This run uses the ASAP7 PDK with modified .lib files. The gates' delay, capacitance and power values were changed, so the results differ from those of the original ASAP7. The other PDK files (.lef, .gds, wire RC) are unchanged.

`config.mk`:
```
export PLATFORM = asap7
export DESIGN_NAME = bus_arbiter
export DESIGN_NICKNAME = d
export VERILOG_FILES = /design/src/rtl/bus_arbiter_pkg.sv /design/src/rtl/bus_arbiter_timer.sv /design/src/rtl/bus_arbiter.sv
export SDC_FILE = /design/constraint.sdc
export NUM_CORES = 1
export LEC_CHECK = 0
export BUFFER_PORTS_ARGS = -buffer_cell BUFx4_ASAP7_75t_R
export CAP_MARGIN = 20
export CORE_AREA = 3 3 14.8 19.7
export CORNER = TC
export CTS_CLUSTER_SIZE = 40
export DETAILED_ROUTE_END_ITERATION = 10
export DIE_AREA = 0 0 17.8 22.7
export HOLD_SLACK_MARGIN = 6.0
export MAX_ROUTING_LAYER = M5
export PLACE_DENSITY = 0.81
export SLEW_MARGIN = 20
export SYNTH_ARGS = -nofsm -noshare
export SYNTH_HDL_FRONTEND = slang
export SYNTH_SLANG_ARGS = --single-unit
export TC_NLDM_LIB_FILES = /design/modified/asap7sc7p5t_AO_RVT_TT_nldm_211120.lib /design/modified/asap7sc7p5t_INVBUF_RVT_TT_nldm_220122.lib /design/modified/asap7sc7p5t_OA_RVT_TT_nldm_211120.lib /design/modified/asap7sc7p5t_SIMPLE_RVT_TT_nldm_211120.lib /design/modified/asap7sc7p5t_SEQ_RVT_TT_nldm_220123.lib
```
`constraint.sdc`:
```
# times in ps, capacitances in fF
create_clock -name clk -period 460 [get_ports clk]
set_clock_uncertainty 15 [all_clocks]
set_input_delay 46 -clock clk [delete_from_list [all_inputs] [get_ports clk]]
set_output_delay 46 -clock clk [all_outputs]
set_load 5 [all_outputs]
```
`src/rtl/bus_arbiter_pkg.sv`:
```
// Shared state, port-select and memory-command definitions for the fetch/data bus arbiter.
// Pure declarations: no latency and no flow control of their own.
package bus_arbiter_pkg;

  typedef enum logic [1:0] {
    IDLE = 2'd0,
    BUSY = 2'd1,
    RESP = 2'd2
  } state_t;

  localparam logic PORT_I = 1'b0;
  localparam logic PORT_D = 1'b1;

  localparam int DEFAULT_TIMEOUT = 255;
  localparam int TMR_W           = 8;

  typedef struct packed {
    logic [3:0]  we;
    logic [31:0] addr;
    logic [31:0] wdata;
  } mem_cmd_t;

  // Fetches are always word-aligned reads.
  function automatic mem_cmd_t fetch_cmd(input logic [29:0] word_addr);
    mem_cmd_t c;
    c.we    = 4'b0000;
    c.addr  = {word_addr, 2'b00};
    c.wdata = 32'h0000_0000;
    return c;
  endfunction

  function automatic mem_cmd_t data_cmd(input logic [3:0] we, input logic [31:0] addr,
                                        input logic [31:0] wdata);
    mem_cmd_t c;
    c.we    = we;
    c.addr  = addr;
    c.wdata = wdata;
    return c;
  endfunction

endpackage

```
`src/rtl/bus_arbiter_timer.sv`:
```
// bus_timer: clearable cycle counter whose tc marks the final cycle before LIMIT is reached.
// tc is decoded straight from the count register; counting stalls while en is low.
module bus_timer
  import bus_arbiter_pkg::*;
#(
  parameter int LIMIT = DEFAULT_TIMEOUT
) (
  input  logic clk,
  input  logic rst_n,
  input  logic clr,
  input  logic en,
  output logic tc
);

  localparam logic [TMR_W-1:0] TC_VAL = TMR_W'(LIMIT - 1);

  logic [TMR_W-1:0] count;

  // Saturating at TC_VAL keeps tc asserted if the owner lingers.
  always_ff @(posedge clk or negedge rst_n) begin
    if (!rst_n) begin
      count <= '0;
    end else if (clr) begin
      count <= '0;
    end else if (en && (count != TC_VAL)) begin
      count <= count + 1'b1;
    end
  end

  assign tc = (count == TC_VAL);

endmodule

```
`src/rtl/bus_arbiter.sv`:
```
// bus_arbiter: round-robin share of one memory port between fetch and data requesters; 3 cycles min per transaction.
// Requesters hold req until their one-cycle ack; memory stalls via late mem_ack, bounded by TIMEOUT.
module bus_arbiter
  import bus_arbiter_pkg::*;
#(
  parameter int TIMEOUT = DEFAULT_TIMEOUT
) (
  input  logic        clk,
  input  logic        rst_n,
  input  logic        i_req,
  input  logic [29:0] i_addr,
  output logic        i_ack,
  output logic        i_err,
  output logic [31:0] i_rdata,
  input  logic        d_req,
  input  logic [3:0]  d_we,
  input  logic [31:0] d_addr,
  input  logic [31:0] d_wdata,
  output logic        d_ack,
  output logic        d_err,
  output logic [31:0] d_rdata,
  output logic        mem_req,
  output logic [3:0]  mem_we,
  output logic [31:0] mem_addr,
  output logic [31:0] mem_wdata,
  input  logic [31:0] mem_rdata,
  input  logic        mem_ack,
  output logic        busy
);

  state_t      state;
  logic        last_served;
  logic        grant;
  logic        pick;
  mem_cmd_t    cmd_sel;
  logic        tmr_tc;
  logic        done;
  logic        rsp_err;
  logic [31:0] rsp_dat;

  always_comb begin
    pick = PORT_I;
    if (i_req && d_req) begin
      pick = (last_served == PORT_D) ? PORT_I : PORT_D;
    end else if (d_req) begin
      pick = PORT_D;
    end
    cmd_sel = (pick == PORT_D) ? data_cmd(d_we, d_addr, d_wdata) : fetch_cmd(i_addr);
  end

  // A mem_ack on the timeout cycle still completes the transaction cleanly.
  assign done    = mem_ack || tmr_tc;
  assign rsp_err = !mem_ack;
  assign rsp_dat = mem_ack ? mem_rdata : 32'h0000_0000;

  bus_timer #(
    .LIMIT (TIMEOUT)
  ) u_timer (
    .clk   (clk),
    .rst_n (rst_n),
    .clr   (state != BUSY),
    .en    ((state == BUSY) && !mem_ack),
    .tc    (tmr_tc)
  );

  always_ff @(posedge clk or negedge rst_n) begin
    if (!rst_n) begin
      state       <= IDLE;
      last_served <= PORT_D;
      grant       <= PORT_I;
      busy        <= 1'b0;
      mem_req     <= 1'b0;
      mem_we      <= 4'b0000;
      mem_addr    <= 32'h0000_0000;
      mem_wdata   <= 32'h0000_0000;
      i_ack       <= 1'b0;
      i_err       <= 1'b0;
      i_rdata     <= 32'h0000_0000;
      d_ack       <= 1'b0;
      d_err       <= 1'b0;
      d_rdata     <= 32'h0000_0000;
    end else begin
      case (state)
        IDLE: begin
          if (i_req || d_req) begin
            state     <= BUSY;
            busy      <= 1'b1;
            grant     <= pick;
            mem_req   <= 1'b1;
            mem_we    <= cmd_sel.we;
            mem_addr  <= cmd_sel.addr;
            mem_wdata <= cmd_sel.wdata;
          end
        end
        BUSY: begin
          if (done) begin
            state     <= RESP;
            mem_req   <= 1'b0;
            mem_we    <= 4'b0000;
            mem_addr  <= 32'h0000_0000;
            mem_wdata <= 32'h0000_0000;
            if (grant == PORT_D) begin
              d_ack   <= 1'b1;
              d_err   <= rsp_err;
              d_rdata <= rsp_dat;
            end else begin
              i_ack   <= 1'b1;
              i_err   <= rsp_err;
              i_rdata <= rsp_dat;
            end
          end
        end
        RESP: begin
          state       <= IDLE;
          busy        <= 1'b0;
          last_served <= grant;
          i_ack       <= 1'b0;
          i_err       <= 1'b0;
          d_ack       <= 1'b0;
          d_err       <= 1'b0;
        end
        default: begin
          state   <= IDLE;
          busy    <= 1'b0;
          mem_req <= 1'b0;
        end
      endcase
    end
  end

endmodule

```
`asap7_excerpts/config.mk`:
```
# Excerpt of asap7/config.mk
# The design's config.mk overrides what is set with ?=.
export DONT_USE_CELLS          = *x1p*_ASAP7* *xp*_ASAP7*
export DONT_USE_CELLS          += SDF* ICG*
export PLACE_DENSITY ?= 0.60
export MIN_ROUTING_LAYER       ?= M2
export MIN_CLK_ROUTING_LAYER   ?= M4
export MAX_ROUTING_LAYER       ?= M7
```
`asap7_excerpts/tech.lef`:
```
# Excerpt of asap7/lef/asap7_tech_1x_201209.lef
LAYER M2
  TYPE ROUTING ;
  DIRECTION HORIZONTAL ;
  WIDTH 0.018 ;
  PITCH 0.045 0.036 ;
END M2
LAYER M3
  TYPE ROUTING ;
  DIRECTION VERTICAL ;
  PITCH 0.036 ;
  WIDTH 0.018 ;
END M3
LAYER M4
  TYPE ROUTING ;
  DIRECTION HORIZONTAL ;
  PITCH 0.048 ;
  WIDTH 0.024 ;
END M4
LAYER M5
  TYPE ROUTING ;
  DIRECTION VERTICAL ;
  PITCH 0.048 ;
  WIDTH 0.024 ;
END M5
LAYER M6
  TYPE ROUTING ;
  DIRECTION HORIZONTAL ;
  PITCH 0.064 ;
  WIDTH 0.032 ;
END M6
LAYER M7
  TYPE ROUTING ;
  DIRECTION VERTICAL ;
  PITCH 0.064 ;
  WIDTH 0.032 ;
  TYPE ROUTING ;
  DIRECTION VERTICAL ;
END M7
# Excerpt of asap7/lef/asap7sc7p5t_28_R_1x_220121a.lef
SITE asap7sc7p5t
  CLASS CORE ;
  SIZE 0.054 BY 0.270 ;
END asap7sc7p5t
```
`asap7_excerpts/setRC.tcl`:
```
# Excerpt of asap7/setRC.tcl
# kohm/um and fF/um, for estimates until the routed wires are extracted.
set_layer_rc -layer M2 -resistance 4.62311E-02 -capacitance 1.84542E-01
set_layer_rc -layer M3 -resistance 3.63251E-02 -capacitance 1.53955E-01
set_layer_rc -layer M4 -resistance 2.03083E-02 -capacitance 1.89434E-01
set_layer_rc -layer M5 -resistance 1.93005E-02 -capacitance 1.71593E-01
set_layer_rc -layer M6 -resistance 1.18619E-02 -capacitance 1.76146E-01
set_layer_rc -layer M7 -resistance 1.25311E-02 -capacitance 1.47030E-01
set_wire_rc -signal -resistance 3.23151E-02 -capacitance 1.73323E-01
set_wire_rc -clock -resistance 5.13971E-02 -capacitance 1.44549E-01
```
`asap7_excerpts/modified/cells.lib`:
```
/* modified .lib (not the original values) */
/* An excerpt, not the whole library; the values are the modified ones that the flow read. It holds,
   for a selection of cell families, the type with the most instances after synthesis of the first
   run. It also covers part of the worst setup path after layout of the first run. Some of that
   path's arcs have their delay table, with only the index points near the path's slews and loads.
   Where several tables fit an arc's edges, the slowest sets its delay; tables that set no delay on
   this path are left out. The other tables are samples, cut to their first index points. All files
   have the units and conditions of the first. Everything else is left out. */
/* /design/modified/asap7sc7p5t_AO_RVT_TT_nldm_211120.lib (modified) */
library (asap7sc7p5t_AO_RVT_TT_nldm_211120) {
  delay_model : table_lookup;
  capacitive_load_unit (1,ff);
  leakage_power_unit : "1pW";
  time_unit : "1ps";
  voltage_unit : "1V";
  input_threshold_pct_fall : 50;
  input_threshold_pct_rise : 50;
  nom_voltage : 0.7;
  output_threshold_pct_fall : 50;
  output_threshold_pct_rise : 50;
  slew_lower_threshold_pct_fall : 10;
  slew_lower_threshold_pct_rise : 10;
  slew_upper_threshold_pct_fall : 90;
  slew_upper_threshold_pct_rise : 90;
  lu_table_template (delay_template_7x7_x1) {
    variable_1 : input_net_transition;
    variable_2 : total_output_net_capacitance;
  }
  power_lut_template (power_template_7x7_x1) {
    variable_1 : input_transition_time;
    variable_2 : total_output_net_capacitance;
  }
  cell (AO21x2_ASAP7_75t_R) {
    area : 0.10206;
    pin (Y) {
      direction : output;
      function : "(A1 * A2) + (B)";
      max_capacitance : 92.16;
      timing () {
        related_pin : "A2";
        timing_sense : positive_unate;
        timing_type : combinational;
        cell_fall (delay_template_7x7_x1) {
          index_1 ("20, 40");
          index_2 ("11.52, 23.04");
          values ( \
            "60.9765, 85.4926", \
            "68.6418, 93.1826" \
          );
        }
      }
    }
    pin (A1) {
      direction : input;
      capacitance : 0.662043;
      rise_capacitance : 0.662043;
      fall_capacitance : 0.653032;
    }
    pin (A2) {
      direction : input;
      capacitance : 0.680442;
      rise_capacitance : 0.680442;
      fall_capacitance : 0.679964;
    }
    pin (B) {
      direction : input;
      capacitance : 0.681211;
      rise_capacitance : 0.672595;
      fall_capacitance : 0.681211;
    }
  }
  cell (AO32x1_ASAP7_75t_R) {
    area : 0.11664;
    leakage_power () {
      value : 159.39;
    }
    pin (Y) {
      direction : output;
      function : "(A1 * A2 * A3) + (B1 * B2)";
      max_capacitance : 46.08;
      internal_power () {
        related_pin : "B2";
        when : "(!A1 * !A2 * !A3 * B1)";
        rise_power (power_template_7x7_x1) {
          index_1 ("5, 10, 20");
          index_2 ("0.72, 1.44");
          values ( \
            "0.117116, 0.121363", \
            "0.114238, 0.118437", \
            "0.109823, 0.112959" \
          );
        }
      }
    }
    pin (A1) {
      direction : input;
      capacitance : 0.597855;
      rise_capacitance : 0.593228;
      fall_capacitance : 0.597855;
    }
    pin (A2) {
      direction : input;
      capacitance : 0.496078;
      rise_capacitance : 0.496078;
      fall_capacitance : 0.491687;
    }
    pin (A3) {
      direction : input;
      capacitance : 0.553739;
      rise_capacitance : 0.553739;
      fall_capacitance : 0.548651;
    }
    pin (B1) {
      direction : input;
      capacitance : 0.527231;
      rise_capacitance : 0.527231;
      fall_capacitance : 0.527214;
    }
    pin (B2) {
      direction : input;
      capacitance : 0.477348;
      rise_capacitance : 0.477348;
      fall_capacitance : 0.470614;
    }
  }
  cell (AOI221x1_ASAP7_75t_R) {
    area : 0.20412;
    pin (Y) {
      direction : output;
      function : "(!A1 * !B1 * !C) + (!A1 * !B2 * !C) + (!A2 * !B1 * !C) + (!A2 * !B2 * !C)";
      max_capacitance : 46.08;
      timing () {
        related_pin : "B1";
        timing_sense : negative_unate;
        timing_type : combinational;
        when : "(A1 * !A2 * B2 * !C)";
        cell_rise (delay_template_7x7_x1) {
          index_1 ("10, 20");
          index_2 ("0.72, 1.44, 2.88");
          values ( \
            "18.6304, 24.155, 35.0194", \
            "21.7973, 27.3792, 38.269" \
          );
        }
      }
    }
    pin (A1) {
      direction : input;
      capacitance : 1.04991;
      rise_capacitance : 1.03003;
      fall_capacitance : 1.04991;
    }
    pin (A2) {
      direction : input;
      capacitance : 0.9942;
      rise_capacitance : 0.983877;
      fall_capacitance : 0.9942;
    }
    pin (B1) {
      direction : input;
      capacitance : 1.04953;
      rise_capacitance : 1.03473;
      fall_capacitance : 1.04953;
    }
    pin (B2) {
      direction : input;
      capacitance : 1.00091;
      rise_capacitance : 0.993531;
      fall_capacitance : 1.00091;
    }
    pin (C) {
      direction : input;
      capacitance : 1.03441;
      rise_capacitance : 1.03441;
      fall_capacitance : 1.03354;
    }
  }
}
/* /design/modified/asap7sc7p5t_INVBUF_RVT_TT_nldm_220122.lib (modified) */
library (asap7sc7p5t_INVBUF_RVT_TT_nldm_211120) {
  lu_table_template (delay_template_7x7_x1) {
    variable_1 : input_net_transition;
    variable_2 : total_output_net_capacitance;
  }
  power_lut_template (power_template_7x7_x1) {
    variable_1 : input_transition_time;
    variable_2 : total_output_net_capacitance;
  }
  cell (BUFx2_ASAP7_75t_R) {
    area : 0.0729;
    leakage_power () {
      value : 268.759;
    }
    pin (Y) {
      direction : output;
      function : "A";
      max_capacitance : 92.16;
    }
    pin (A) {
      direction : input;
      capacitance : 0.747991;
      rise_capacitance : 0.747991;
      fall_capacitance : 0.747922;
    }
  }
  cell (BUFx6f_ASAP7_75t_R) {
    area : 0.1458;
    pin (Y) {
      direction : output;
      function : "A";
      max_capacitance : 184.32;
      timing () {
        related_pin : "A";
        timing_sense : positive_unate;
        timing_type : combinational;
        cell_fall (delay_template_7x7_x1) {
          index_1 ("80, 160, 320");
          index_2 ("5.76, 11.52, 23.04");
          values ( \
            "26.6793, 29.5223, 34.3772", \
            "34.7593, 37.8678, 42.9426", \
            "45.8812, 49.3983, 54.8304" \
          );
        }
      }
    }
    pin (A) {
      direction : input;
      capacitance : 1.68402;
      rise_capacitance : 1.68237;
      fall_capacitance : 1.68402;
    }
  }
  cell (INVx1_ASAP7_75t_R) {
    area : 0.04374;
    leakage_power () {
      value : 67.5296;
    }
    pin (Y) {
      direction : output;
      function : "!A";
      max_capacitance : 46.08;
      timing () {
        related_pin : "A";
        timing_sense : negative_unate;
        timing_type : combinational;
        cell_rise (delay_template_7x7_x1) {
          index_1 ("5, 10, 20");
          index_2 ("0.72, 1.44, 2.88");
          values ( \
            "5.52572, 7.873, 12.4604", \
            "6.95949, 9.29272, 13.8503", \
            "9.27456, 12.2149, 16.9317" \
          );
        }
      }
      internal_power () {
        related_pin : "A";
        rise_power (power_template_7x7_x1) {
          index_1 ("5, 10, 20");
          index_2 ("0.72, 1.44, 2.88");
          values ( \
            "0.15197, 0.155946, 0.158632", \
            "0.145296, 0.149047, 0.150196", \
            "0.142956, 0.145327, 0.150041" \
          );
        }
      }
    }
    pin (A) {
      direction : input;
      capacitance : 0.632327;
      rise_capacitance : 0.632327;
      fall_capacitance : 0.63204;
    }
  }
}
/* /design/modified/asap7sc7p5t_OA_RVT_TT_nldm_211120.lib (modified) */
library (asap7sc7p5t_OA_RVT_TT_nldm_211120) {
  lu_table_template (delay_template_7x7_x1) {
    variable_1 : input_net_transition;
    variable_2 : total_output_net_capacitance;
  }
  cell (OA211x2_ASAP7_75t_R) {
    area : 0.11664;
    leakage_power () {
      value : 201.226;
    }
    pin (Y) {
      direction : output;
      function : "(A1 * B * C) + (A2 * B * C)";
      max_capacitance : 92.16;
      timing () {
        related_pin : "A1";
        timing_sense : positive_unate;
        timing_type : combinational;
        cell_rise (delay_template_7x7_x1) {
          index_1 ("5, 10, 20");
          index_2 ("1.44, 2.88, 5.76");
          values ( \
            "22.4023, 25.9675, 31.92", \
            "23.6022, 27.1719, 33.1173", \
            "26.2378, 29.7946, 35.7225" \
          );
        }
      }
    }
    pin (A1) {
      direction : input;
      capacitance : 0.673567;
      rise_capacitance : 0.66671;
      fall_capacitance : 0.673567;
    }
    pin (A2) {
      direction : input;
      capacitance : 0.713333;
      rise_capacitance : 0.712978;
      fall_capacitance : 0.713333;
    }
    pin (B) {
      direction : input;
      capacitance : 0.543461;
      rise_capacitance : 0.543461;
      fall_capacitance : 0.534818;
    }
    pin (C) {
      direction : input;
      capacitance : 0.558147;
      rise_capacitance : 0.558147;
      fall_capacitance : 0.546281;
    }
  }
}
/* /design/modified/asap7sc7p5t_SIMPLE_RVT_TT_nldm_211120.lib (modified) */
library (asap7sc7p5t_SIMPLE_RVT_TT_nldm_211120) {
  lu_table_template (delay_template_7x7_x1) {
    variable_1 : input_net_transition;
    variable_2 : total_output_net_capacitance;
  }
  cell (AND2x2_ASAP7_75t_R) {
    area : 0.08748;
    leakage_power () {
      value : 386.448;
    }
    pin (Y) {
      direction : output;
      function : "(A * B)";
      max_capacitance : 92.16;
      timing () {
        related_pin : "A";
        timing_sense : positive_unate;
        timing_type : combinational;
        cell_rise (delay_template_7x7_x1) {
          index_1 ("5, 10");
          index_2 ("1.44, 2.88");
          values ( \
            "17.0708, 20.2186", \
            "18.1349, 21.2732" \
          );
        }
      }
    }
    pin (A) {
      direction : input;
      capacitance : 0.521992;
      rise_capacitance : 0.521992;
      fall_capacitance : 0.507711;
    }
    pin (B) {
      direction : input;
      capacitance : 0.568428;
      rise_capacitance : 0.568107;
      fall_capacitance : 0.568428;
    }
  }
  cell (NAND2x1_ASAP7_75t_R) {
    area : 0.08748;
    leakage_power () {
      value : 114.957;
    }
    pin (Y) {
      direction : output;
      function : "(!A) + (!B)";
      max_capacitance : 46.08;
      timing () {
        related_pin : "A";
        timing_sense : negative_unate;
        timing_type : combinational;
        cell_rise (delay_template_7x7_x1) {
          index_1 ("5, 10, 20");
          index_2 ("0.72, 1.44, 2.88");
          values ( \
            "11.6224, 14.9423, 21.4175", \
            "13.5436, 16.9725, 23.4261", \
            "17.6408, 21.005, 27.5387" \
          );
        }
      }
    }
    pin (A) {
      direction : input;
      capacitance : 1.34665;
      rise_capacitance : 1.34665;
      fall_capacitance : 1.2974;
    }
    pin (B) {
      direction : input;
      capacitance : 1.34685;
      rise_capacitance : 1.34483;
      fall_capacitance : 1.34685;
    }
  }
  cell (NOR2x1_ASAP7_75t_R) {
    area : 0.08748;
    leakage_power () {
      value : 148.534;
    }
    pin (Y) {
      direction : output;
      function : "(!A * !B)";
      max_capacitance : 46.08;
      timing () {
        related_pin : "A";
        timing_sense : negative_unate;
        timing_type : combinational;
        cell_rise (delay_template_7x7_x1) {
          index_1 ("5, 10");
          index_2 ("0.72, 1.44, 2.88");
          values ( \
            "7.69181, 10.017, 14.5977", \
            "8.93795, 11.2815, 15.886" \
          );
        }
      }
    }
    pin (A) {
      direction : input;
      capacitance : 1.4019;
      rise_capacitance : 1.34924;
      fall_capacitance : 1.4019;
    }
    pin (B) {
      direction : input;
      capacitance : 1.42405;
      rise_capacitance : 1.42405;
      fall_capacitance : 1.42059;
    }
  }
  cell (OR3x1_ASAP7_75t_R) {
    area : 0.08748;
    leakage_power () {
      value : 120.52;
    }
    pin (Y) {
      direction : output;
      function : "(A) + (B) + (C)";
      max_capacitance : 46.08;
    }
    pin (A) {
      direction : input;
      capacitance : 0.869518;
      rise_capacitance : 0.869518;
      fall_capacitance : 0.866436;
    }
    pin (B) {
      direction : input;
      capacitance : 0.813001;
      rise_capacitance : 0.796362;
      fall_capacitance : 0.813001;
    }
    pin (C) {
      direction : input;
      capacitance : 0.813422;
      rise_capacitance : 0.79523;
      fall_capacitance : 0.813422;
    }
  }
  cell (OR3x2_ASAP7_75t_R) {
    area : 0.10206;
    pin (Y) {
      direction : output;
      function : "(A) + (B) + (C)";
      max_capacitance : 92.16;
      timing () {
        related_pin : "A";
        timing_sense : positive_unate;
        timing_type : combinational;
        cell_fall (delay_template_7x7_x1) {
          index_1 ("40, 80");
          index_2 ("2.88, 5.76, 11.52");
          values ( \
            "40.0765, 45.7646, 55.2553", \
            "48.7931, 54.6396, 64.3228" \
          );
        }
      }
    }
    pin (A) {
      direction : input;
      capacitance : 0.869446;
      rise_capacitance : 0.869446;
      fall_capacitance : 0.868354;
    }
    pin (B) {
      direction : input;
      capacitance : 0.810135;
      rise_capacitance : 0.793419;
      fall_capacitance : 0.810135;
    }
    pin (C) {
      direction : input;
      capacitance : 0.853291;
      rise_capacitance : 0.836276;
      fall_capacitance : 0.853291;
    }
  }
  cell (OR5x1_ASAP7_75t_R) {
    area : 0.11664;
    pin (Y) {
      direction : output;
      function : "(A) + (B) + (C) + (D) + (E)";
      max_capacitance : 46.08;
      timing () {
        related_pin : "E";
        timing_sense : positive_unate;
        timing_type : combinational;
        cell_fall (delay_template_7x7_x1) {
          index_1 ("20, 40");
          index_2 ("2.88, 5.76");
          values ( \
            "51.7899, 61.9889", \
            "54.5711, 64.7688" \
          );
        }
      }
    }
    pin (A) {
      direction : input;
      capacitance : 0.759492;
      rise_capacitance : 0.759492;
      fall_capacitance : 0.757487;
    }
    pin (B) {
      direction : input;
      capacitance : 0.69041;
      rise_capacitance : 0.673489;
      fall_capacitance : 0.69041;
    }
    pin (C) {
      direction : input;
      capacitance : 0.687969;
      rise_capacitance : 0.670563;
      fall_capacitance : 0.687969;
    }
    pin (D) {
      direction : input;
      capacitance : 0.688895;
      rise_capacitance : 0.67185;
      fall_capacitance : 0.688895;
    }
    pin (E) {
      direction : input;
      capacitance : 0.743738;
      rise_capacitance : 0.725458;
      fall_capacitance : 0.743738;
    }
  }
  cell (TIEHIx1_ASAP7_75t_R) {
    area : 0.04374;
    leakage_power () {
      value : 1.19249;
    }
    pin (H) {
      direction : output;
      function : "1";
    }
  }
  cell (XOR2x2_ASAP7_75t_R) {
    area : 0.16038;
    leakage_power () {
      value : 464.232;
    }
    pin (Y) {
      direction : output;
      function : "(A * !B) + (!A * B)";
      max_capacitance : 92.16;
      timing () {
        related_pin : "A";
        timing_sense : positive_unate;
        timing_type : combinational;
        when : "!B";
        cell_rise (delay_template_7x7_x1) {
          index_1 ("5, 10, 20");
          index_2 ("1.44, 2.88");
          values ( \
            "16.798, 19.6469", \
            "17.6777, 20.5247", \
            "19.3088, 22.1425" \
          );
        }
      }
    }
    pin (A) {
      direction : input;
      capacitance : 1.39967;
      rise_capacitance : 1.2755;
      fall_capacitance : 1.39967;
    }
    pin (B) {
      direction : input;
      capacitance : 1.47749;
      rise_capacitance : 1.47749;
      fall_capacitance : 1.46579;
    }
  }
}
/* /design/modified/asap7sc7p5t_SEQ_RVT_TT_nldm_220123.lib (modified) */
library (asap7sc7p5t_SEQ_RVT_TT_nldm_220123) {
  lu_table_template (delay_template_7x7) {
    variable_1 : input_net_transition;
    variable_2 : total_output_net_capacitance;
  }
  power_lut_template (passive_power_template_7x1) {
    variable_1 : input_transition_time;
  }
  cell (DFFASRHQNx1_ASAP7_75t_R) {
    area : 0.37908;
    leakage_power () {
      value : 403.977;
    }
    pin (QN) {
      direction : output;
      function : "IQN";
      max_capacitance : 46.08;
      timing () {
        related_pin : "CLK";
        timing_sense : non_unate;
        timing_type : rising_edge;
        cell_fall (delay_template_7x7) {
          index_1 ("10, 20");
          index_2 ("2.88, 5.76");
          values ( \
            "91.0079, 108.734", \
            "95.4442, 113.174" \
          );
        }
      }
    }
    pin (CLK) {
      direction : input;
      capacitance : 0.513818;
      rise_capacitance : 0.513818;
      fall_capacitance : 0.511817;
      internal_power () {
        when : "(!D * !RESETN * !SETN * !QN)";
        rise_power (passive_power_template_7x1) {
          index_1 ("5, 10, 20");
          values ( \
            "0.304396, 0.301083, 0.29552" \
          );
        }
      }
    }
    pin (D) {
      direction : input;
      capacitance : 0.623464;
      rise_capacitance : 0.623464;
      fall_capacitance : 0.620218;
    }
    pin (RESETN) {
      direction : input;
      capacitance : 0.821167;
      rise_capacitance : 0.821167;
      fall_capacitance : 0.81843;
    }
    pin (SETN) {
      direction : input;
      capacitance : 1.19819;
      rise_capacitance : 1.19574;
      fall_capacitance : 1.19819;
    }
    ff (IQN,IQNN) {
      clear : "!SETN";
      clocked_on : "CLK";
      next_state : "!D";
      preset : "!RESETN";
    }
  }
}
```
# results with the modified .lib
# ---- Word level (Yosys, flattened, before mapping)
# Index checks and enable logic that the tools add are counted.
dict set report totals {
  word_cells 81
  out_inout_bits 138
  regBits 150
  input_bits 135
}
dict set report op_classes {
  n_mux 34
  n_bitwise 3
  n_eq_ne 9
  n_reduce_logical 19
  add_sub_neg 1
}
# op count
set op_table {}
lappend op_table {{2-to-1 mux 32 bit} 4}
lappend op_table {{one-hot mux 32 bit (2 select lines)} 2}
lappend op_table {{2-to-1 mux 68 bit} 1}
lappend op_table {{AND reduction 3 bit} 6}
lappend op_table {{2-to-1 mux 8 bit} 2}
lappend op_table {{2-to-1 mux 1 bit} 13}
lappend op_table {{one-hot mux 1 bit (2 select lines)} 5}
lappend op_table {{adder 8 x 1 -> 8 bit, second input constant} 1}
lappend op_table {{== test 8 bit, second input constant} 1}
lappend op_table {{2-to-1 mux 4 bit} 2}
lappend op_table {{!= test 2 bit, second input constant} 4}
lappend op_table {{!= test 8 bit, second input constant} 1}
lappend op_table {{one-hot mux 4 bit (2 select lines)} 1}
lappend op_table {{AND reduction 2 bit} 3}
lappend op_table {{nonzero test 2 bit} 3}
lappend op_table {{2-to-1 mux 2 bit} 2}
lappend op_table {{one-hot mux 2 bit (2 select lines)} 1}
lappend op_table {{logical AND 1 bit} 3}
lappend op_table {{inverter 1 bit} 3}
lappend op_table {{one-hot mux 1 bit (3 select lines)} 1}
lappend op_table {{== test 2 x 1 -> 1 bit, second input constant} 1}
lappend op_table {{== test 2 bit, second input constant} 1}
lappend op_table {{zero test 2 bit} 1}
lappend op_table {{logical OR 1 bit} 2}
lappend op_table {{other kinds (2)} 2}

# ---- Depth between registers and ports, before layout
# Gate-level depths: netlist of the first run.
dict set report logic_depth {
  ltp_word 5
  depth_mapped 6
  ltp_nobuf 4
}

# ---- Hierarchy
# A second synthesis of the first run with hierarchy kept.
dict set report unflattened {
  cells_unflattened 731
  area_unflattened_um2 104.947
}
# module instances area_per_inst_um2 cells_per_inst seq_area_each_um2
set by_module_without_submodules {}
lappend by_module_without_submodules {bus_arbiter 1 98.809 690 53.829}
lappend by_module_without_submodules {bus_timer 1 6.138 41 3.033}

# ---- Worst setup path after synthesis of the first run
# Ideal clock, no wire load.
dict set report synth_path {
  path_kind {register to register}
  from {register u_timer.count[4]}
  to {register mem_addr[16]}
  setup_ps 11.4
  required_ps 433.6
  synth_period_minus_slack_ps 338.7
  t_arrival_ps 312.3
  n_path_buf 2
  setup_slack_ps 121.3
  stages_incl_launch_ff 7
  path_cell_list {DFFASRHQNx1 -> OR3x2 -> OR5x1 -> AO21x2 -> BUFx6f -> BUFx6f -> AO22x2}
}
dict set report synth_between {
  elab_chain_len 4
}
# item line
set synth_rtl {}
lappend synth_rtl {{start: declaration} bus_arbiter_timer.sv:17} ;# logic [TMR_W-1:0] count;
lappend synth_rtl {{start signal: assignment} bus_arbiter_timer.sv:26} ;# count <= count + 1'b1;
lappend synth_rtl {{== test 8 bit} bus_arbiter_timer.sv:30} ;# assign tc = (count == TC_VAL);
lappend synth_rtl {{logical OR 1 bit} bus_arbiter.sv:52} ;# assign done = mem_ack || tmr_tc;
lappend synth_rtl {{!= test 2 bit (no source line)} --}
lappend synth_rtl {{AND reduction 3 bit (no source line)} --}
lappend synth_rtl {{end signal: assignment} bus_arbiter.sv:91} ;# mem_addr <= cmd_sel.addr;
lappend synth_rtl {{end: declaration} bus_arbiter.sv:24} ;# output logic [31:0] mem_addr,
# Every way passes these cells.
# A chain may end at the register's enable or synchronous reset.

# ---- Worst setup path after layout of the first run
dict set report layout_path {
  from {register u_timer.count[4]}
  to {register i_err}
}
dict set report layout_between {
  elab_chain_len 4
}
# item line
set layout_rtl {}
lappend layout_rtl {{== test 8 bit} bus_arbiter_timer.sv:30}
lappend layout_rtl {{logical OR 1 bit} bus_arbiter.sv:52}
lappend layout_rtl {{!= test 2 bit (no source line)} --}
lappend layout_rtl {{AND reduction 3 bit (no source line)} --}
lappend layout_rtl {{end signal: assignment} bus_arbiter.sv:108} ;# i_err <= rsp_err;
lappend layout_rtl {{end: declaration} bus_arbiter.sv:13} ;# output logic i_err,
# Every way passes these cells.

# ---- Use of the excerpt's cells after synthesis of the first run
# cell_type count total_area_um2
set synth_cells_by_type {}
lappend synth_cells_by_type {DFFASRHQNx1 150 56.862}
lappend synth_cells_by_type {INVx1 145 6.342}
lappend synth_cells_by_type {AO32x1 102 11.897}
lappend synth_cells_by_type {BUFx2 49 3.572}
lappend synth_cells_by_type {AND2x2 34 2.974}
lappend synth_cells_by_type {OA211x2 32 3.732}
lappend synth_cells_by_type {OR3x1 5 0.437}
lappend synth_cells_by_type {NAND2x1 4 0.350}
lappend synth_cells_by_type {AO21x2 3 0.306}
lappend synth_cells_by_type {AOI221x1 2 0.408}
lappend synth_cells_by_type {BUFx6f 2 0.292}
lappend synth_cells_by_type {OR5x1 2 0.233}
lappend synth_cells_by_type {XOR2x2 1 0.160}
lappend synth_cells_by_type {OR3x2 1 0.102}
lappend synth_cells_by_type {NOR2x1 1 0.087}
lappend synth_cells_by_type {TIEHIx1 1 0.044}
lappend synth_cells_by_type {{other types (10)} 87 9.273}
lappend synth_cells_by_type {{all cells} 621 97.074}

# ---- Slew, load and delay along the final worst setup path of the first run
# Loads are pin plus wire capacitance. Wire resistance can move a delay away from a plain table lookup.
dict set report layout_path_start {
  path_kind {register to register}
  launch_clk_at_ps 65.9
}
# cell_type pins edges input_wire_delay_ps input_slew_ps fanout load_fF cell_delay_ps
set layout_arcs {}
lappend layout_arcs {DFFASRHQNx1 CLK->QN rise->fall 0.0 12.4 4 4.86 104.1}
lappend layout_arcs {OR3x2 A->Y fall->fall 0.2 70.5 4 4.07 49.0}
lappend layout_arcs {OR5x1 E->Y fall->fall 0.4 22.0 5 3.65 54.7}
lappend layout_arcs {AO21x2 A2->Y fall->fall 0.2 33.2 18 16.44 72.1}
lappend layout_arcs {BUFx6f A->Y fall->fall 8.0 89.9 17 14.57 31.2}
lappend layout_arcs {AOI221x1 B1->Y fall->rise 2.2 18.8 1 0.79 21.9}
dict set report layout_capture {
  t_arrival_ps 409.9
  required_ps 476.2
  setup_slack_ps 66.2
}

# results with the modified .lib
==> summary.md, run 1 <==
| Metric | Value |
|---|---|
| Hold WC Path Type | `in -> async` |
| Fin. Hold Viols | `0` |
| Arr. time, crit path | `410 ps` |
| DR WL/cell | `between 2 and 3 um` |
| Final Non-Filler Cells | `1303` |
| FMAX | `~2500 MHz` |
| Crit-path leading delay family | `flip-flops` |
| CORE AREA | `about 190 um^2` |
| P per Cell Area | `15440 nW/um^2` |
| Startpoint types | `flip-flop` |
| Layout area overhead | `54.36%` |
| Worst Reg-to-Reg Cells | `5` |
| Die width | `17.80 um` |
| Worst vdd ir | `about 5.1 mV` |
| Dpl cells | `1121` |
| Post-DP HPWL | `~2.4 mm` |
| CTS tree | `built` |
| Num rows | `60` |
| Pins over their slew limit | `0` |
| Slew margin rel. | `50.57%` |
| Vias in the first global route | `8272` |
| Clock input transition at the sequential cells of the worst setup and hold paths | `12 ps` |
| Fillcell total | `791` |
| Yosys top cell by area | `DFFASRHQNx1` |
| Status | `finished clean` |
| Slowest CP cell | `DFFASRHQNx1` |
| Placed cell areas | `132.0 um^2` |
| Post-synthesis cell type count | `26` |
| Antenna diodes | `0` |
| Register Area | `56.86 um^2` |
| Area of the multi-input gates | `29.79 um^2` |
| First-pass GRT wire length | `slightly below 5 mm` |
| Fin crit period | `393.8 ps` |
| Most frequent cell after synthesis | `DFFASRHQNx1` |
| Worst Tran Pin Value | `158.2 ps` |
| Setup_tns | `0 ps` |
| Final period utilization | `85.60%` |
| Crit. End Element | `flip-flop` |
| Buffers added on ports | `about 270` |
| Worst skew pair latency | `66 ps` |
| Final setup violation count | `0` |
| CTS H-tree depth | `4` |
| Initial core utilization | `50.90%` |
| Die height | `~23 um` |
| Warnings from Yosys | `1` |
| Clk sinks | `150` |
| Total GRT Usage | `12.77%` |
| Post-synthesis async set-or-reset flop share | `100.0%` |
| Antenna Nets Post-Route | `0` |
| Crit path setup slack, layout | `about 66 ps` |
| Max-cap violation count | `0` |
| Final core utilization | `78.57%` |
| Largest cells by area after synthesis | `DFFASRHQNx1, AO32x1, INVx1` |
| Post-synth top area share | `approximately 59%` |
| Buf+Inv Stages, Crit Path | `1` |
| M4 routed WL | `577 um` |
| M3 WL post-DR | `1.675 mm` |
| Reg2reg end | `i_err$_DFFE_PN0P_` |
| Clock Tree Buf Depth | `2` |
| Post-detailed-routing wire length | `roughly 3.4 mm` |
| Avg Cell Area, Syn | `0.1563 um^2` |
| Die Area | `about 400 um^2` |
| RSZ-0062 raised after global routing | `false` |
| Ys flop type | `DFFASRHQNx1` |
| Share of layout cells above drive strength 1 | `between 40% and 50%` |
| CTS Buf Count | `17` |
| Leakage power | `184.6 nW` |
| WL M2 | `~960 um` |
| Via/cell ratio | `between 6 and 7` |
| Critical Path RT | `476 ps` |
| Synth top cells by count | `DFFASRHQNx1, INVx1, AO32x1, BUFx2, AND2x2` |
| RePlAce Congestion | `0.6043` |
| R2R setup slack | `approximately 66 ps` |
| Clk root buf | `BUFx4` |
| Largest net degree at the start of global routing | `91` |
| Worst-case hold slack | `6.873 ps` |
| Mapped Cells | `approximately 620` |
| DR iter-0 viols | `about 380` |
| Worst r2r src | `u_timer.count[4]$_DFFE_PN0P_` |
| Design Area, Final | `between 100 and 150 um^2` |
| Tot Pwr | `2.314 mW` |
| DR vias | `between 8000 and 9000` |
| Total grt overflow | `0` |
| #FFs+latches synth | `150` |
| Worst-path maximum fanout | `18` |
| First-pass DRT Iterations | `4` |
| CP Cell Sequence | `OR3x2 -> OR5x1 -> AO21x2 -> BUFx6f -> AOI221x1` |
| I/O pin count | `273` |
| Max incr delay on CP | `104 ps` |
| Nets | `1305` |
| Synthesized area | `97.07 um^2` |
| Pre-CTS setup slack | `77.27 ps` |
| Seq/Total Area, Yosys | `about three fifths` |
| DRC | `0` |
| Critical path class | `reg -> reg` |
==> power by group <==
part	total (mW)	switching [mW]	internal [mW]
Sequential	0.713	0.0608	0.653
Clock	0.402	0.200	0.201
Combinational	1.20	0.675	0.524
Total	2.31	0.936	1.38
==> cells in the final DEF, fill, tap and decap left out, types with 2 or more instances in the layout <==
| master | n |
|---|---|
| AND2x2 | 34 |
| AND3x1 | 8 |
| AO21x1 | 33 |
| AO21x2 | 3 |
| AO22x1 | 28 |
| AO22x2 | 2 |
| AO32x1 | 102 |
| AOI221x1 | 2 |
| BUFx10 | 16 |
| BUFx2 | 149 |
| BUFx3 | 9 |
| BUFx4 | 273 |
| BUFx6f | 3 |
| CKINVDCx5p33 | 3 |
| CKINVDCx6p67 | 4 |
| DFFASRHQNx1 | 150 |
| INVx1 | 145 |
| INVx4 | 2 |
| INVx5 | 2 |
| NAND2x1 | 4 |
| OA211x2 | 32 |
| OA21x2 | 2 |
| OAI21x1 | 7 |
| OR2x2 | 3 |
| OR3x1 | 5 |
| OR5x1 | 2 |
| TIEHIx1 | 150 |
==> worst register-to-register path: stages, from the launching register on <==
cell and delay (ps):
DFFASRHQNx1 104, OR3x2 49, OR5x1 55, AO21x2 72, BUFx6f 39, AOI221x1 24
==> worst max path at each step <==
| stage | startpoint | to | cells past startpoint |
|---|---|---|---|
| final | u_timer.count[4]$_DFFE_PN0P_ | i_err$_DFFE_PN0P_ | 5 |
| after CTS | u_timer.count[4]$_DFFE_PN0P_ | mem_wdata[9]$_DFFE_PN0P_ | 5 |
| after global routing | u_timer.count[4]$_DFFE_PN0P_ | i_err$_DFFE_PN0P_ | 5 |
| after floorplan | u_timer.count[4]$_DFFE_PN0P_ | mem_addr[16]$_DFFE_PN0P_ | 6 |
| after global placement | u_timer.count[4]$_DFFE_PN0P_ | mem_wdata[3]$_DFFE_PN0P_ | 5 |
| after detailed placement | u_timer.count[4]$_DFFE_PN0P_ | mem_wdata[9]$_DFFE_PN0P_ | 5 |
==> state kept, by name (all words and copies together), names as in the netlist, 2 cells and up <==
register and cells:
i_rdata 32, u_timer.count 8, mem_addr 32, mem_wdata 32, d_rdata 32, mem_we 4, state 2
==> layout make-up <==
type                       instances  share of cell area (%)
tie                              150                   4.379
clock inverter                    14                   2.189
sequential                       150                   37.95
clock buffer                      18                   2.326
timing repair buffer             434                   26.71
tap                              120                   2.335
multi-input combinational        272                   19.88
inverter                         145                   4.233
==> cells by family (layout without fill, tap and decap cells) <==
| group | Yosys count | count (layout) | synth area share [%] |
|---|---|---|---|
| flops | 150 | 150 | 58.58 |
| buf+inv | 198 | 611 | 10.69 |
| compound gates | 213 | 213 | 25.22 |
| xor+xnor | 1 | 1 | 0.1652 |
| other cells | 1 | 150 | 0.04506 |
| simple gates | 58 | 58 | 5.302 |
==> what timing repair did <==
item | CTS | global route
setup buffers | 0 | 0
hold endpoints to repair | 192 | 6
hold buffers | 145 | 5
==> metal layers <==
metal  GRT usage, %  part of all wire, %
M7                -                    0
M6                -                    0
M5            4.044                  6.8
M4            6.553                   17
M3            19.75                   49
M2            17.82                   28
(Power assumes the default switching activity.)
==> run 2: changes to the inputs <==
Settings changed: CORE_AREA 3 3 14.8 19.7 to 3 3 16.9 17.1, DIE_AREA 0 0 17.8 22.7 to 0 0 19.9 20.1.
# results with the modified .lib
==> summary.md, run 2 (synthesis results as in run 1) <==
| Metric | Value |
|---|---|
| CTS tree | `built` |
| Clk sinks | `150` |
| First-pass GRT wire length | `4.843 mm` |
| Die width | `19.90 um` |
| Worst Reg-to-Reg Cells | `5` |
| Post-detailed-routing wire length | `3.316 mm` |
| Crit-path leading delay family | `compound AO/OA/AOI/OAI gates` |
| Antenna diodes | `0` |
| Worst skew pair latency | `between 60 and 70 ps` |
| CP endpoint | `i_rdata[25]$_DFFE_PN0P_` |
| Max incr delay on CP | `104 ps` |
| Worst-path maximum fanout | `26` |
| Reg2reg end | `i_rdata[25]$_DFFE_PN0P_` |
| Worst vdd ir | `5.219 mV` |
| Startpoint types | `flip-flop` |
| Leakage power | `183.4 nW` |
| Die Area | `400.0 um^2` |
| Max-cap violation count | `0` |
| Commonest non-fill, non-tap cells in the layout | `BUFx4, DFFASRHQNx1, TIEHIx1` |
| DR WL/cell | `2.589 um` |
| Final setup violation count | `0` |
| Final period utilization | `approximately 83%` |
| Die height | `20.10 um` |
| DR vias | `8819` |
| Fin. Hold Viols | `0` |
| Total GRT Usage | `12.62%` |
| Vias in the first global route | `8184` |
| Via/cell ratio | `6.884` |
| WP depth | `5` |
| CORE AREA | `190.4 um^2` |
| Buf+Inv Stages, Crit Path | `1` |
| RePlAce Congestion | `0.6061` |
| CP Cell Sequence | `OR3x2 -> OR5x1 -> AO21x2 -> BUFx3 -> AO32x1` |
| Critical path class | `reg -> reg` |
| Antenna Nets Post-Route | `0` |
| Clock Tree Buf Depth | `2` |
| Arr. time, crit path | `421 ps` |
| M4 routed WL | `slightly below 600 um` |
| Final core utilization | `between 70% and 80%` |
| Leading cell type in the layout, fill and taps excluded | `BUFx4` |
| Hold-fix buffers at CTS | `between 100 and 150` |
| Crit. End Element | `flip-flop` |
| RSZ-0062 raised after global routing | `false` |
| Post-DP HPWL | `2.313 mm` |
| CTS Buf Count | `17` |
| DR iter-0 viols | `296` |
| WL M2 | `964 um` |
| Share of layout cells above drive strength 1 | `between 40% and 50%` |
| I/O pin count | `roughly 270` |
| R2R setup slack | `a little under 80 ps` |
| Clock input transition at the sequential cells of the worst setup and hold paths | `15 ps` |
| Critical Path RT | `500 ps` |
| First-pass DRT Iterations | `4` |
| Setup_tns | `0 ps` |
| Fin crit period | `about 380 ps` |
| Total grt overflow | `0` |
| Clk root buf | `BUFx4` |
| Nets | `1301` |
| Slowest CP cell | `DFFASRHQNx1` |
| Pins over their slew limit | `0` |
| CTS H-tree depth | `4` |
| DRC | `0` |
| FMAX | `2622 MHz` |
| Worst Tran Pin Value | `approximately 220 ps` |
| Slew margin rel. | `about a third` |
| Largest net degree at the start of global routing | `96` |
| Layout area overhead | `52.25%` |
| Num rows | `51` |
| Initial core utilization | `51.00%` |
| M3 WL post-DR | `1.526 mm` |
| Worst r2r src | `u_timer.count[4]$_DFFE_PN0P_` |
| Hold WC Path Type | `in -> reg` |
| Buffers added on ports | `272` |
| Post-CTS Setup Bufs | `0` |
| Status | `finished clean` |
| Critical Path Source | `u_timer.count[4]$_DFFE_PN0P_` |
| P per Cell Area | `around 16000 nW/um^2` |
[run 2: cell count changes in the layout (fill, tap and decap cells not counted), sizes merged]
cell     before  now
BUF         452  449
INV         151  155
CKINVDC       8    3
[run 2: worst min path at each step]
stage                                           end          start  cells after the start  slack (ps)
after detailed placement  mem_wdata[22]$_DFFE_PN0P_          rst_n                      1          41
final                        d_rdata[1]$_DFFE_PN0P_   mem_rdata[1]                      3           7
after global routing         i_rdata[1]$_DFFE_PN0P_   mem_rdata[1]                      3           6
after CTS                   i_rdata[28]$_DFFE_PN0P_  mem_rdata[28]                      3           6
after floorplan             last_served$_DFFE_PN1P_          rst_n                      0          -4
after global placement    mem_wdata[18]$_DFFE_PN0P_          rst_n                      1          43
[run 2: layout make-up]
type | count | area [um^2]
clock buffer | 19 | 3.601
inverter | 145 | 6.342
tap | 102 | 2.974
timing repair buffer | 430 | 39.63
fill | 810 | 42.56
clock inverter | 13 | 2.041
tie | 150 | 6.561
sequential | 150 | 56.86
multi-input combinational | 272 | 29.79
[run 2: stage by stage]
step | setup slack (ps) | instance area, um^2 | power [mW] | std cells | hold WS, ps
after floorplan | 121.3 | 103.6 | 1.472 | 770 | -4.201
after detailed placement | 89.17 | 131.5 | 1.888 | 1104 | 41.36
final | 78.56 | 147.8 | 2.296 | 1281 | 7.088
after global placement | 91.79 | 131.5 | 1.879 | 1104 | 43.35
after global routing | 72.12 | 147.8 | 2.361 | 1281 | 6.063
after CTS | 85.21 | 147.4 | 2.300 | 1275 | 6.037
[run 2: per-layer routing]
metal  track usage, %  share of wire [%]  up-vias
M3              18.59                 46      893
M5              4.178                7.0        0
M2              19.03                 29     4640
M6                  -                  0        0
M1                  -                  -     3119
M4              6.010                 18      167
M7                  -                  0        -
[run 2: where the power goes]
part / internal (mW) / switching, mW
logic: 0.523 / 0.671
clock network: 0.201 / 0.189
registers: 0.653 / 0.0595
total: 1.38 / 0.919
[run 2: worst reg2reg max path, stage by stage (launching register included)]
cell         delay, ps
DFFASRHQNx1        104
OR3x2               49
OR5x1               55
AO21x2              55
BUFx3               36
AO32x1              58
==> run 3: changes to the inputs <==
Settings changed: ABC_AREA set to 1, CORE_AREA 3 3 16.9 17.1 to 3 3 17.9 18.1, DIE_AREA 0 0 19.9 20.1 to 0 0 20.9 21.1, PLACE_DENSITY 0.81 to 0.82.
Clock period 460 ps to 370 ps, I/O delays scaled along.
# results with the modified .lib
==> summary.md, run 3 <==
| Metric | Value |
|---|---|
| Status | `finished clean` |
| DR iter-0 viols | `180` |
| Post-synth top area share | `49.04%` |
| Worst r2r src | `state[0]$_DFFE_PN0P_` |
| Startpoint types | `flip-flop` |
| Adder-cell share of the synthesized area | `0%` |
| Total grt overflow | `0` |
| Reg2reg end | `mem_addr[13]$_DFFE_PN0P_` |
| Final setup violation count | `0` |
| Critical Path Source | `state[0]$_DFFE_PN0P_` |
| Largest cells by area after synthesis | `DFFASRHQNx1, INVx1, OAI21x1` |
| Final Non-Filler Cells | `1749` |
| Post-synthesis cell type count | `22` |
| Worst vdd ir | `just under 7 mV` |
| Crit. End Element | `flip-flop` |
| Initial core utilization | `between 50% and 60%` |
| Max incr delay on CP | `between 100 and 150 ps` |
| Worst-case hold slack | `4.285 ps` |
| Hold-fix buffers at CTS | `around 290` |
| Total GRT Usage | `13.52%` |
| Antenna diodes | `0` |
| R2R setup slack | `16 ps` |
| Leakage power | `250.7 nW` |
| Synthesized area | `116.0 um^2` |
| DR vias | `10690` |
| Layout area overhead | `56.00%` |
| Final period utilization | `95.70%` |
| Largest net degree at the start of global routing | `69` |
| Num rows | `55` |
| Warnings from Yosys | `1` |
| Avg Cell Area, Syn | `0.1294 um^2` |
| Fillcell total | `857` |
| Fin crit period | `354.1 ps` |
| Pins over their slew limit | `0` |
| Slowest CP cell | `DFFASRHQNx1` |
| Critical Path RT | `a little under 400 ps` |
| RePlAce Congestion | `0.5840` |
| Commonest non-fill, non-tap cells in the layout | `BUFx2, INVx1, BUFx4` |
| CTS Buf Count | `17` |
| Largest family of logic cells by synthesized area | `simple AND/OR/NAND/NOR gates` |
| Hold WC Path Type | `in -> async` |
| Dpl cells | `1400` |
| Worst skew pair latency | `roughly 66 ps` |
| Arr. time, crit path | `379 ps` |
| Vias in the first global route | `roughly 10000` |
| First-pass DRT Iterations | `4` |
| First-pass GRT wire length | `around 5.8 mm` |
| Post-synthesis async set-or-reset flop share | `between 90% and 100%` |
| CP Cell Sequence | `OA211x2 -> INVx1 -> OAI21x1 -> BUFx6f -> AND2x2 -> NOR2x1` |
| Via/cell ratio | `between 6 and 7` |
| Clock input transition at the sequential cells of the worst setup and hold paths | `13 ps` |
| RSZ-0062 raised after global routing | `false` |
| Max-cap violation count | `0` |
| Antenna Nets Post-Route | `0` |
| #FFs+latches synth | `150` |
| Pre-CTS setup slack | `24.91 ps` |
| Nets | `1761` |
| Die height | `about 21 um` |
| P per Cell Area | `20000 nW/um^2` |
| Post-detailed-routing wire length | `3.899 mm` |
| Critical path class | `reg -> reg` |
| Clk sinks | `150` |
| CORE AREA | `between 200 and 250 um^2` |
| Ys flop type | `DFFASRHQNx1` |
| Yosys top cell by area | `DFFASRHQNx1` |
| Slew margin rel. | `24.31%` |
| Die Area | `about 440 um^2` |
| Setup_tns | `0 ps` |
| Worst Reg-to-Reg Cells | `6` |
| Buf+Inv Stages, Crit Path | `2` |
| Synth top cells by count | `INVx1, DFFASRHQNx1, OAI21x1, NOR2x1, AND4x1` |
| Mapped Cells | `around 900` |
| Leading cell type in the layout, fill and taps excluded | `BUFx2` |
| WP depth | `6` |
| XOR/XNOR Fraction of Synth Area | `0.6916%` |
| Post-DP HPWL | `2.554 mm` |
| CTS tree | `built` |
| Buffers added on ports | `272` |
| Fin. Hold Viols | `0` |
| Clk root buf | `BUFx4` |
| CP endpoint | `mem_addr[13]$_DFFE_PN0P_` |
| Clock Tree Buf Depth | `2` |
| Crit-path leading delay family | `compound AO/OA/AOI/OAI gates` |
| Seq/Total Area, Yosys | `49.04%` |
| Post-synthesis compound-gate area fraction | `between 10% and 20%` |
| DR WL/cell | `2.229 um` |
| DRC | `0` |
| Most frequent cell after synthesis | `INVx1` |
| Simple-gate share of the synthesized area | `19.14%` |
| CTS resizes | `0` |
| FMAX | `approximately 2800 MHz` |
| CTS H-tree depth | `4` |
| Post-CTS Setup Bufs | `0` |
| I/O pin count | `273` |
| Share of layout cells above drive strength 1 | `44.11%` |
| Die width | `20.90 um` |
| Worst-path maximum fanout | `24` |
| Crit path setup slack, layout | `15.92 ps` |
| Worst Tran Pin Value | `242.2 ps` |
run 3: changes by cell type in the layout (fill, tap and decap cells not counted), moves of 31 or more:
cell and change:
OA211x2 -31, AND4x1 +66, BUFx2 +173, NOR2x1 +96, INVx1 +144, AO32x1 -102, OAI21x1 +93, OAI22x1 +45
run 3: how the worst min path moves through the flow:
stage / start / slack [ps] / depth (start not counted) / endpoint
global route: d_addr[9] / 5 / 6 / mem_addr[9]$_DFFE_PN0P_
detailed placement: rst_n / 32 / 1 / d_rdata[9]$_DFFE_PN0P_
finish: rst_n / 4 / 5 / d_rdata[9]$_DFFE_PN0P_
floorplan: rst_n / -13 / 0 / last_served$_DFFE_PN1P_
CTS: i_addr[25] / 4 / 5 / mem_addr[27]$_DFFE_PN0P_
global placement: rst_n / 27 / 1 / d_rdata[9]$_DFFE_PN0P_
run 3: kinds of logic (layout without fill, tap and decap cells):
logic type                count (synthesis)  count (layout)
xor gates and xnor gates                  5               5
other                                     1             150
DFF                                     150             150
buffers and inverters                   345             939
and+or+nand+nor                         242             242
AOI/OAI and AO/OA                       153             153
run 3: stage by stage:
stage | utilization, % | cell area (um^2) | power, mW
3_3_place_gp | 69.03 | 152.2 | 2.950
5_1_grt | 82.03 | 180.9 | 3.719
2_1_floorplan | - | 122.5 | 2.378
3_5_place_dp | 69.03 | 152.2 | 2.969
6_report | 82.03 | 180.9 | 3.617
4_1_cts | 81.04 | 178.7 | 3.582
run 3: power breakdown:
part           switching, mW  internal (mW)
Combinational           1.24          0.875
Sequential             0.174          0.846
Clock                  0.240          0.245
Total                   1.65           1.97
run 3: cell type report:
cell class	instances	area [um^2]	area share, %
repair buffers	616	53.93	29.81
clock buffers	18	3.485	1.926
tie cells	150	6.561	3.627
well taps	110	3.208	1.773
inverters	291	12.77	7.061
clock inverters	14	2.070	1.145
multi-input cells	400	42.01	23.22
flip-flops and latches	150	56.86	31.43
run 3: metal layers:
metal,GRT usage [%],wire length (um)
M3,23.24,2093
M5,4.557,274
M4,4.378,476
M7,-,0
M6,-,0
M2,18.11,1054
run 3: worst register-to-register path, stage by stage, from the launching register on:
cell         delay [ps]
DFFASRHQNx1         104
OA211x2              57
INVx1                27
OAI21x1              51
BUFx6f               35
AND2x2               32
NOR2x1                8
